===== src/rtl/psevdo_ram_pkg.sv =====
// Purpose : shared types, defaults and helpers for the psevdo_ram 2R1W storage primitive.
// Latency : n/a (declarations only).
// Backpressure: n/a.
//
// Contents: FSM state type (ST_CLEAR sweep / ST_RUN service), default geometry
// localparams, and the even-parity helper used when PSEVDO_RAM_PARITY_EN is defined.
package psevdo_ram_pkg;

  localparam int DW_DEF    = 9;
  localparam int AW_DEF    = 8;
  localparam int DEPTH_DEF = 256;

  typedef enum logic {
    ST_CLEAR = 1'b0,
    ST_RUN   = 1'b1
  } state_e;

  // Even parity: the returned bit makes the total number of ones even.
  // Callers zero-extend their word to 32 bits, which leaves the result unchanged.
  function automatic logic even_parity(input logic [31:0] d);
    return ^d;
  endfunction

endpackage


===== src/rtl/psevdo_ram_2r1w_if.sv =====
// Purpose : bundle of the write port, both read ports and READY for psevdo_ram_2r1w.
// Latency : n/a (wiring only).
// Backpressure: none; READY tells the master when requests are honoured.
//
// Signals: DIn/WADDR/WRB write port, RADDRx/RDBx read requests, DOx read data,
// READY clear-done flag, PERRx parity flags (only with PSEVDO_RAM_PARITY_EN).
// slave = RAM side, master = client side.
interface psevdo_ram_2r1w_if
  import psevdo_ram_pkg::*;
#(
  parameter int DW = DW_DEF,
  parameter int AW = AW_DEF
);

  logic [DW-1:0] DIn;
  logic [AW-1:0] WADDR;
  logic          WRB;
  logic [AW-1:0] RADDR1;
  logic [AW-1:0] RADDR2;
  logic          RDB1;
  logic          RDB2;
  logic [DW-1:0] DO1;
  logic [DW-1:0] DO2;
  logic          READY;
`ifdef PSEVDO_RAM_PARITY_EN
  logic          PERR1;
  logic          PERR2;
`endif

  modport slave (
    input  DIn, WADDR, WRB, RADDR1, RADDR2, RDB1, RDB2,
    output DO1, DO2, READY
`ifdef PSEVDO_RAM_PARITY_EN
    , PERR1, PERR2
`endif
  );

  modport master (
    output DIn, WADDR, WRB, RADDR1, RADDR2, RDB1, RDB2,
    input  DO1, DO2, READY
`ifdef PSEVDO_RAM_PARITY_EN
    , PERR1, PERR2
`endif
  );

endinterface


===== src/rtl/psevdo_ram_rdport.sv =====
// Purpose : one registered read port of psevdo_ram_2r1w (range check, write bypass, pipeline).
// Latency : 1 + RD_PIPE clock edges from the edge that samples rdb=0.
// Backpressure: none; rdb=1 holds stage 1 so the output keeps its last value.
//
// Ports: clk/rst, run (array is in service), rdb/raddr read request, wrb/waddr/din
// snoop of the write port for the collision bypass, mem_rdat raw array word,
// do_dat read data, perr parity flag (only with PSEVDO_RAM_PARITY_EN).
module psevdo_ram_rdport
  import psevdo_ram_pkg::*;
#(
  parameter int DW          = DW_DEF,
  parameter int AW          = AW_DEF,
  parameter int DEPTH       = DEPTH_DEF,
  parameter int RD_PIPE     = 0,
  parameter int WRITE_FIRST = 1
) (
  input  logic          clk,
  input  logic          rst,
  input  logic          run,
  input  logic          rdb,
  input  logic [AW-1:0] raddr,
  input  logic          wrb,
  input  logic [AW-1:0] waddr,
  input  logic [DW-1:0] din,
`ifdef PSEVDO_RAM_PARITY_EN
  input  logic [DW:0]   mem_rdat,
  output logic          perr,
`else
  input  logic [DW-1:0] mem_rdat,
`endif
  output logic [DW-1:0] do_dat
);

  localparam logic [AW:0] DEPTH_L = (AW+1)'(DEPTH);

  logic addr_ok;
  logic hit_wr;

  // The extra top bit keeps DEPTH == 2**AW representable.
  assign addr_ok = ({1'b0, raddr} < DEPTH_L);
  // Same-cycle write to the word being read; only honoured in write-first mode.
  assign hit_wr  = (WRITE_FIRST != 0) && !wrb && (raddr == waddr);

  logic [DW-1:0] s1_dat_q, s1_dat_d;

  always_comb begin
    s1_dat_d = s1_dat_q;
    if (!run) begin
      s1_dat_d = '0;
    end else if (!rdb) begin
      if (!addr_ok)    s1_dat_d = '0;
      else if (hit_wr) s1_dat_d = din;
      else             s1_dat_d = mem_rdat[DW-1:0];
    end
  end

  always_ff @(posedge clk) begin
    if (rst) s1_dat_q <= '0;
    else     s1_dat_q <= s1_dat_d;
  end

`ifdef PSEVDO_RAM_PARITY_EN
  logic s1_perr_q, s1_perr_d;

  // The bypass word carries fresh parity of din, so it can never flag an error.
  always_comb begin
    s1_perr_d = s1_perr_q;
    if (!run) begin
      s1_perr_d = 1'b0;
    end else if (!rdb) begin
      if (!addr_ok || hit_wr) s1_perr_d = 1'b0;
      else s1_perr_d = (even_parity(32'(mem_rdat[DW-1:0])) != mem_rdat[DW]);
    end
  end

  always_ff @(posedge clk) begin
    if (rst) s1_perr_q <= 1'b0;
    else     s1_perr_q <= s1_perr_d;
  end
`endif

  generate
    if (RD_PIPE != 0) begin : g_pipe
      // Stage 2 follows stage 1 every cycle; holding stage 1 therefore holds the output.
      logic [DW-1:0] s2_dat_q, s2_dat_d;
      always_comb s2_dat_d = s1_dat_q;
      always_ff @(posedge clk) begin
        if (rst) s2_dat_q <= '0;
        else     s2_dat_q <= s2_dat_d;
      end
      assign do_dat = s2_dat_q;
`ifdef PSEVDO_RAM_PARITY_EN
      logic s2_perr_q, s2_perr_d;
      always_comb s2_perr_d = s1_perr_q;
      always_ff @(posedge clk) begin
        if (rst) s2_perr_q <= 1'b0;
        else     s2_perr_q <= s2_perr_d;
      end
      assign perr = s2_perr_q;
`endif
    end else begin : g_nopipe
      assign do_dat = s1_dat_q;
`ifdef PSEVDO_RAM_PARITY_EN
      assign perr = s1_perr_q;
`endif
    end
  endgenerate

endmodule


===== src/rtl/psevdo_ram_2r1w.sv =====
// Purpose : DEPTH x DW single-clock RAM, one write + two read ports, hardware clear after reset.
// Latency : reads 1 + RD_PIPE edges; a write is visible to a read sampled one edge later.
// Backpressure: none; READY stays low during the DEPTH-cycle clear sweep, when requests are ignored.
//
// Ports: CLKS clock, RST synchronous active-high reset, bus (psevdo_ram_2r1w_if.slave)
// carrying DIn/WADDR/WRB, RADDR1/RDB1, RADDR2/RDB2, DO1/DO2, READY and, when the
// PSEVDO_RAM_PARITY_EN macro is defined, PERR1/PERR2 (array stores an even-parity bit).
module psevdo_ram_2r1w
  import psevdo_ram_pkg::*;
#(
  parameter int DW          = DW_DEF,
  parameter int AW          = AW_DEF,
  parameter int DEPTH       = DEPTH_DEF,
  parameter int RD_PIPE     = 0,
  parameter int WRITE_FIRST = 1
) (
  input  logic             CLKS,
  input  logic             RST,
  psevdo_ram_2r1w_if.slave bus
);

`ifdef PSEVDO_RAM_PARITY_EN
  localparam int MW = DW + 1;
`else
  localparam int MW = DW;
`endif
  localparam logic [AW:0]   DEPTH_L   = (AW+1)'(DEPTH);
  localparam logic [AW-1:0] LAST_ADDR = AW'(DEPTH - 1);

  logic [MW-1:0] mem [DEPTH];

  state_e        state_q, state_d;
  logic [AW-1:0] clr_addr_q, clr_addr_d;
  logic          ready_q, ready_d;

  logic          mem_we;
  logic [AW-1:0] mem_waddr;
  logic [MW-1:0] mem_wdat;
  logic [MW-1:0] wr_word;
  logic          waddr_ok;
  logic          run;

`ifdef PSEVDO_RAM_PARITY_EN
  assign wr_word = {even_parity(32'(bus.DIn)), bus.DIn};
`else
  assign wr_word = bus.DIn;
`endif

  assign waddr_ok = ({1'b0, bus.WADDR} < DEPTH_L);
  assign run      = (state_q == ST_RUN);

  // Clear FSM and the single array write mux. The sweep owns the write port
  // while clearing; any write in a cycle with RST high is dropped.
  always_comb begin
    state_d    = state_q;
    clr_addr_d = clr_addr_q;
    ready_d    = ready_q;
    mem_we     = 1'b0;
    mem_waddr  = bus.WADDR;
    mem_wdat   = wr_word;
    case (state_q)
      ST_CLEAR: begin
        mem_we    = 1'b1;
        mem_waddr = clr_addr_q;
        mem_wdat  = '0;
        if (clr_addr_q == LAST_ADDR) begin
          state_d = ST_RUN;
          ready_d = 1'b1;
        end else begin
          clr_addr_d = clr_addr_q + AW'(1);
        end
      end
      ST_RUN: begin
        mem_we = !bus.WRB && waddr_ok;
      end
      default: begin
        state_d = ST_CLEAR;
      end
    endcase
    if (RST) mem_we = 1'b0;
  end

  always_ff @(posedge CLKS) begin
    if (RST) begin
      state_q    <= ST_CLEAR;
      clr_addr_q <= '0;
      ready_q    <= 1'b0;
    end else begin
      state_q    <= state_d;
      clr_addr_q <= clr_addr_d;
      ready_q    <= ready_d;
    end
  end

  // Array has no reset; the sweep provides the defined contents.
  always_ff @(posedge CLKS) begin
    if (mem_we) mem[mem_waddr] <= mem_wdat;
  end

  // Out-of-range reads are zeroed inside the port; index 0 just keeps the lookup in bounds.
  logic [AW-1:0] rd1_idx, rd2_idx;
  logic [MW-1:0] rd1_word, rd2_word;

  assign rd1_idx  = ({1'b0, bus.RADDR1} < DEPTH_L) ? bus.RADDR1 : '0;
  assign rd2_idx  = ({1'b0, bus.RADDR2} < DEPTH_L) ? bus.RADDR2 : '0;
  assign rd1_word = mem[rd1_idx];
  assign rd2_word = mem[rd2_idx];

  logic [DW-1:0] do1_dat, do2_dat;

  psevdo_ram_rdport #(
    .DW(DW), .AW(AW), .DEPTH(DEPTH), .RD_PIPE(RD_PIPE), .WRITE_FIRST(WRITE_FIRST)
  ) u_rd1 (
    .clk      (CLKS),
    .rst      (RST),
    .run      (run),
    .rdb      (bus.RDB1),
    .raddr    (bus.RADDR1),
    .wrb      (bus.WRB),
    .waddr    (bus.WADDR),
    .din      (bus.DIn),
    .mem_rdat (rd1_word),
`ifdef PSEVDO_RAM_PARITY_EN
    .perr     (bus.PERR1),
`endif
    .do_dat   (do1_dat)
  );

  psevdo_ram_rdport #(
    .DW(DW), .AW(AW), .DEPTH(DEPTH), .RD_PIPE(RD_PIPE), .WRITE_FIRST(WRITE_FIRST)
  ) u_rd2 (
    .clk      (CLKS),
    .rst      (RST),
    .run      (run),
    .rdb      (bus.RDB2),
    .raddr    (bus.RADDR2),
    .wrb      (bus.WRB),
    .waddr    (bus.WADDR),
    .din      (bus.DIn),
    .mem_rdat (rd2_word),
`ifdef PSEVDO_RAM_PARITY_EN
    .perr     (bus.PERR2),
`endif
    .do_dat   (do2_dat)
  );

  assign bus.DO1   = do1_dat;
  assign bus.DO2   = do2_dat;
  assign bus.READY = ready_q;

endmodule


===== src/flat_wrapper.sv =====
// flat-port wrapper written by rule: the top's interface ports become plain ports
module psevdo_ram_2r1w_flat import psevdo_ram_pkg::*;
#(
  parameter int DW          = DW_DEF,
  parameter int AW          = AW_DEF,
  parameter int DEPTH       = DEPTH_DEF,
  parameter int RD_PIPE     = 0,
  parameter int WRITE_FIRST = 1
)
  (CLKS, RST, bus_DIn, bus_WADDR, bus_WRB, bus_RADDR1, bus_RADDR2, bus_RDB1, bus_RDB2, bus_DO1, bus_DO2, bus_READY);
  psevdo_ram_2r1w_if #(.DW(DW), .AW(AW)) bus_i ();
  input  logic CLKS;
  input  logic RST;
  input wire logic [$bits(bus_i.DIn)-1:0] bus_DIn;
  input wire logic [$bits(bus_i.WADDR)-1:0] bus_WADDR;
  input wire logic [$bits(bus_i.WRB)-1:0] bus_WRB;
  input wire logic [$bits(bus_i.RADDR1)-1:0] bus_RADDR1;
  input wire logic [$bits(bus_i.RADDR2)-1:0] bus_RADDR2;
  input wire logic [$bits(bus_i.RDB1)-1:0] bus_RDB1;
  input wire logic [$bits(bus_i.RDB2)-1:0] bus_RDB2;
  output wire logic [$bits(bus_i.DO1)-1:0] bus_DO1;
  output wire logic [$bits(bus_i.DO2)-1:0] bus_DO2;
  output wire logic [$bits(bus_i.READY)-1:0] bus_READY;
  assign bus_i.DIn = bus_DIn;
  assign bus_i.WADDR = bus_WADDR;
  assign bus_i.WRB = bus_WRB;
  assign bus_i.RADDR1 = bus_RADDR1;
  assign bus_i.RADDR2 = bus_RADDR2;
  assign bus_i.RDB1 = bus_RDB1;
  assign bus_i.RDB2 = bus_RDB2;
  assign bus_DO1 = bus_i.DO1;
  assign bus_DO2 = bus_i.DO2;
  assign bus_READY = bus_i.READY;
  psevdo_ram_2r1w #(.DW(DW), .AW(AW), .DEPTH(DEPTH), .RD_PIPE(RD_PIPE), .WRITE_FIRST(WRITE_FIRST)) u_core (.CLKS(CLKS), .RST(RST), .bus(bus_i));
endmodule

===== config.mk =====
export PLATFORM = ihp-sg13g2
export DESIGN_NAME = psevdo_ram_2r1w_flat
export DESIGN_NICKNAME = d
export VERILOG_FILES = /design/src/rtl/psevdo_ram_pkg.sv /design/src/rtl/psevdo_ram_2r1w_if.sv /design/src/rtl/psevdo_ram_rdport.sv /design/src/rtl/psevdo_ram_2r1w.sv /design/src/flat_wrapper.sv
export SDC_FILE = /design/constraint.sdc
export NUM_CORES = 2
export LEC_CHECK = 0
export BUFFER_PORTS_ARGS = -buffer_cell sg13g2_buf_2
export CORE_UTILIZATION = 50
export CTS_BUF_LIST = sg13g2_buf_8
export DETAILED_ROUTE_END_ITERATION = 16
export GPL_ROUTABILITY_DRIVEN = 0
export PLACE_DENSITY_LB_ADDON = 0.05
export SETUP_SLACK_MARGIN = 0.5
export SYNTH_ARGS = -nofsm -noshare
export SYNTH_HDL_FRONTEND = slang
export SYNTH_SLANG_ARGS = --single-unit

===== constraint.sdc =====
create_clock -name CLKS -period 1.9 [get_ports CLKS]
set_input_delay 0 -clock CLKS [delete_from_list [all_inputs] [get_ports CLKS]]
set_output_delay 0 -clock CLKS [all_outputs]
set_load 0.02 [all_outputs]

# [Word-level counts from Yosys, hierarchy flattened]
# Memory sizes are Yosys's and may differ from the RTL's. A register that Yosys moved wholly into a read port is not among the register bits.
# Index checks and enable logic that the tools add are counted.
[classes] add_sub_neg=1 n_eq_ne=1 n_mux=8 n_bitwise=2 n_reduce_logical=6
[ops] operator="$mux 9" n=1
[ops] operator="$add 8x1->8 const B" n=1
[ops] operator="$eq 8x8->1 const B" n=1
[ops] operator="$mux 8" n=1
[ops] operator="$mux 1" n=5
[ops] operator="$reduce_and 2->1" n=2
[ops] operator="$logic_not 1->1" n=3
[ops] operator="$not 1->1" n=2
[ops] operator="$pmux 1 s2" n=1
[ops] operator="$reduce_or 2->1" n=1
[totals] register_bits=10 ram_bits=2304 inputBits=38 out_inout_bits=19 word_cells=22 mem_count=1
[mem_list] name="u_core.mem" depth=256 width=9 read_ports=2 rd_clocked_by_memory_dff=2 write_ports=1 line="psevdo_ram_2r1w.sv:30" source="logic [MW-1:0] mem [DEPTH];"

# [Logic depth before layout (Yosys ltp)]
[depth] ltp_word=5 depth_mapped=14 depth_no_buf=8

# [Cells and area by module]
# A second synthesis with hierarchy kept.
[unflattened] cells_unflattened=9386 hier_area_um2=236329.3
[by_module_without_submodules] mod="psevdo_ram_2r1w" n_inst=1 cells_each=9244 area_per_inst_um2=233905.2 seq_area_each_um2=113360.1
[by_module_without_submodules] mod="psevdo_ram_rdport" n_inst=2 cells_each=71 area_per_inst_um2=1212.0 seq_area_each_um2=440.9

# [Least setup slack after synthesis]
# No wires, ideal clock.
[synth_path] path_kind="register to register" from="register u_core.state_q (netlist: u_core.run)" to="memory u_core.mem[10][0] (netlist bit)" setup_ns=0.122 arrival_time_ns=1.383 required_ns=1.778 path_slack_ns=0.394 path_stages_with_launch=13 path_buffers=7 synth_period_minus_slack_ns=1.506 path_cell_list="dfrbpq_1 -> buf_8 -> buf_16 -> mux2_2 -> buf_8 -> nor2b_1 -> buf_8 -> nand3_1 -> buf_4 -> buf_8 -> nor2_1 -> buf_4 -> mux2_1"
[synth_via] elab_chain_cells=5 elab_cells_between_ends=7 classes_between="mux (6); bitwise (1)"
[synth_lines] item="start: declaration" line="psevdo_ram_2r1w.sv:32" source="state_e state_q, state_d;"
[synth_lines] item="start signal: assignment" line="psevdo_ram_2r1w.sv:89" source="state_q <= state_d;"
[synth_lines] item="$not 1->1" line="psevdo_ram_2r1w.sv:61" source="case (state_q)"
[synth_lines] item="$pmux 1 s2" line="psevdo_ram_2r1w.sv:61"
[synth_lines] item="$mux 1" line="psevdo_ram_2r1w.sv:80" source="if (RST) mem_we = 1'b0;"
[synth_lines] item="$mux 1" line="psevdo_ram_2r1w.sv:97" source="if (mem_we) mem[mem_waddr] <= mem_wdat;"
[synth_lines] item="$mux 1 (not written as such)" line="psevdo_ram_2r1w.sv:97"
[synth_lines] item="end: declaration" line="psevdo_ram_2r1w.sv:30"
# Several ways; a longest one is shown, not always the timed one.

==> results.cfg <==
[die]
core.rowCount = 182
die_h_um = 726
coreArea_sq_mm = 0.475
fp.dieW_um = 726
taps = 0
start_util = 0.502
dieArea_sq_mm = 0.526
io_pins = 57

[synth]
synth_cell_types = 40
syn_inst = 10100
synth-seq-cells = 2332
yosysSeqAreaShare = 0.479
syn_area_sq_mm = 0.238
synth-warning-count = 1
syn_area_per_cell_sq_um = 23.7
synthFlopType = dfrbpq_1

[critical_path]
endpoint_kind = flip-flop
cp.required_ns = 2.31
r2r_end = u_core.u_rd1.do_dat[0]
reg2reg_from = u_core.mem[209][0]
rrSetupSlack_ns = -0.36
start_kind = input port
reg2regPathDepth = 11
cp_max_fo = 8
worstSetupPathType = in2reg
arrival_ns = 2.73

[timing]
finalCriticalPeriod_ns = 2.32
rsz0062_at_grt = true
setup_viol = 564
max_freq_mhz = 430
layout_setup_ws_ns = -0.423
drv_fanout = 1
tightest_slew_ns = 0.813
fin_skew_ns = 0.0364
hold_viol = 0
fin_crit_sh = 1.22
slew_headroom = 0.676
slew_violations = 0
hold_ws_ns = 0.165

[power_and_ir_drop]
power_frac_clock = 0.282
switching_share = 0.173
p_int_uw = 86300
p_seq_frac = 0.637
p_leak_uw = 13.3
p_comb_frac = 0.081
power_density_mw_per_mm2 = 349
switching_power_uw = 18000
max-vdd-ir-drop_mv = 11.3

[hold_path]
min-delay-start = bus_RADDR1[6]
hp-class = in2reg
holdPathEnd = u_core.u_rd1.do_dat[6]
hold_depth = 5

[outcome]
outcome = complete, but fails checks
violations = max-fanout violations, negative setup slack

[grt]
grt_overflow_total = 0
grt_pass1_vias = 102000
grt_max_degree = 17
grt_pass1_wl_um = 1030000
antenna_found_initial = 18
grt.total_usage = 0.184

[placement]
dp_slack_ns = -0.964
dp_hpwl_um = 629000
io_buffers = 56

[route]
drt-vias-per-instance = 6.93
dr_wl_metal3_um = 373000
wl_metal2_um = 345000
wl_metal4_um = 58500
drt_iter0_drc = 9618
finalWirelength_um = 784000
drc_errors = 0
wl_per_cell_um = 52.9
vias = 103000
ant_nets = 0
dr.pass1.iters = 6

[final_layout]
fill_cells = 22200
nets = 14800
drive_above_1_share = 0.205
syn_to_final_growth_pct = 25.5

[clock_network]
clk_path_buf_depth = 4
clkTransAtPathRegs_ns = 0.04
cts-root-buf = buf_8
htreeDepth = 6
numCtsBuffers = 373
cts_tree = done
clkLatencyLatePin_ns = 0.57
clock-sinks = 2332

[job]
cap_violations = 0
[kinds of logic after synthesis]
| kind of cell | share of synthesized area |
|---|---|
| buffers and inverters | 0.0789 |
| multiplexers | 0.305 |
| XOR/XNOR | 0.00134 |
| AO/OA/AOI/OAI | 0.0640 |
| flip-flops | 0.479 |
| AND/OR/NAND/NOR | 0.0712 |
| other | 0.0000304 |
[sequential cells by signal, indices dropped and copies added (netlist names)]
register,count
u_core.bus.READY,1
u_core.clr_addr_q,8
u_core.mem,2304
u_core.run,1
u_core.u_rd1.do_dat,9
u_core.u_rd2.do_dat,9
[critical path, stage by stage]
cell and delay (ns):
buf_2 0.11, buf_16 0.12, buf_16 0.09, buf_1 0.40
buf_1 0.30, mux4_1 0.17, nand2_1 0.06, a221oi_1 0.23
nor2_2 0.10, buf_8 0.10, a221oi_1 0.51, buf_4 0.29
nor4_2 0.06, a221oi_1 0.14
[power groups by stage]
stage	clock network [uW]	logic [uW]	registers (uW)
after floorplan	0	4950	67200
after global placement	0	7880	67200
after detailed placement	0	7890	67200
after CTS	28900	8020	66500
after global routing	30800	8620	66400
final	29400	8400	66500
[cells in the mapped netlist (4+ instances only)]
cell | number | area [sq um]
nand3_1 | 92 | 835
nand2_1 | 1014 | 7360
buf_8 | 365 | 8610
buf_16 | 17 | 771
and2_1 | 87 | 789
nor3_1 | 77 | 699
nand2b_1 | 230 | 2090
nand3b_1 | 7 | 88.9
and4_1 | 5 | 72.6
xnor2_1 | 18 | 261
xor2_1 | 4 | 58.1
nor2_2 | 21 | 229
nor2b_2 | 5 | 63.5
nor4_1 | 38 | 414
mux4_1 | 1113 | 42400
o21ai_1 | 1084 | 9830
inv_1 | 26 | 142
a22oi_1 | 207 | 2250
nand2_2 | 42 | 457
a21o_1 | 21 | 267
nand4_1 | 51 | 555
or4_1 | 7 | 102
buf_4 | 392 | 5690
or3_1 | 4 | 50.8
and3_1 | 7 | 88.9
a221oi_1 | 96 | 1390
a21oi_1 | 167 | 1520
mux2_1 | 1674 | 30400
buf_1 | 310 | 2250
nor2b_1 | 61 | 553
or2_1 | 22 | 200
nor2_1 | 315 | 2290
dfrbpq_1 | 2332 | 114000
buf_2 | 147 | 1330
[metrics by stage]
stage | utilization | instances | power [uW] | cell area [sq um] | setup TNS (ns)
after CTS | 0.619 | 14700 | 103000 | 294000 | -0.685
after global routing | 0.630 | 14800 | 106000 | 299000 | -199.02
final | 0.630 | 14800 | 104000 | 299000 | -19.96
after detailed placement | 0.586 | 14100 | 75100 | 278000 | -74.46
after global placement | 0.586 | 14100 | 75000 | 278000 | -52.42
after floorplan | - | 12400 | 72100 | 257000 | 0
[worst max path at each step]
stage	startpoint	to	slack, ns	cells past startpoint
2_1_floorplan	u_core.run	u_core.mem[248][0]	0.44	12
3_3_place_gp	bus_RADDR1[2]	u_core.u_rd1.do_dat[5]	-0.83	14
3_5_place_dp	bus_RADDR1[0]	u_core.u_rd1.do_dat[0]	-0.96	14
4_1_cts	u_core.mem[213][0]	u_core.u_rd1.do_dat[0]	-0.31	11
5_1_grt	u_core.mem[213][0]	u_core.u_rd1.do_dat[0]	-0.39	11
6_report	bus_RADDR1[0]	u_core.u_rd1.do_dat[0]	-0.42	14
[metal layers]
| layer | GRT usage | vias to the layer above | share of wire |
|---|---|---|---|
| Metal1 | - | 47500 | - |
| Metal2 | 0.390 | 50000 | 0.44 |
| Metal3 | 0.323 | 4888 | 0.48 |
| Metal4 | 0.0227 | 418 | 0.075 |
| Metal5 | 0.00461 | - | 0.011 |
[final cells by class]
cell class              instances  area, sq um  share of cell area
inverters                      27          161            0.000540
clock buffers                 401         9460              0.0316
multi-input cells            6473       107000               0.357
flip-flops and latches       2332       114000               0.382
clock inverters                 3         18.1           0.0000607
repair buffers               3258        51500               0.172
diodes                          6         32.7            0.000109
tie cells                    2332        16900              0.0566
[placed cells by master (no fill, tap or decap), types with 17 or more instances in the layout]
cell and n:
a21o_1 21, buf_16 248, a221oi_1 96, nand4_1 51, o21ai_1 1084, buf_4 454
a22oi_1 207, dlygate4sd3_1 17, nor3_1 70, xnor2_1 18, and2_2 18, mux2_1 1669
dfrbpq_2 18, buf_2 655, dfrbpq_1 2314, tiehi 2332, nor2_2 179, nor2b_1 56
mux4_1 1113, nand2_2 167, and2_1 69, nand2_1 889, nand3_1 92, or2_1 21
buf_8 1247, nand2b_1 221, nor2_1 157, nor4_1 27, inv_1 27, a21oi_1 158
buf_1 1038
[repair_timing]
item,CTS,global route
setup endpoints to repair,2325,2328
resized for setup,462,437
setup buffers,177,125
hold buffers,17,0
cloned,0,0
hold endpoints to repair,668,0
pin swaps,153,145
No activity file was read; power rests on OpenSTA's default activity.
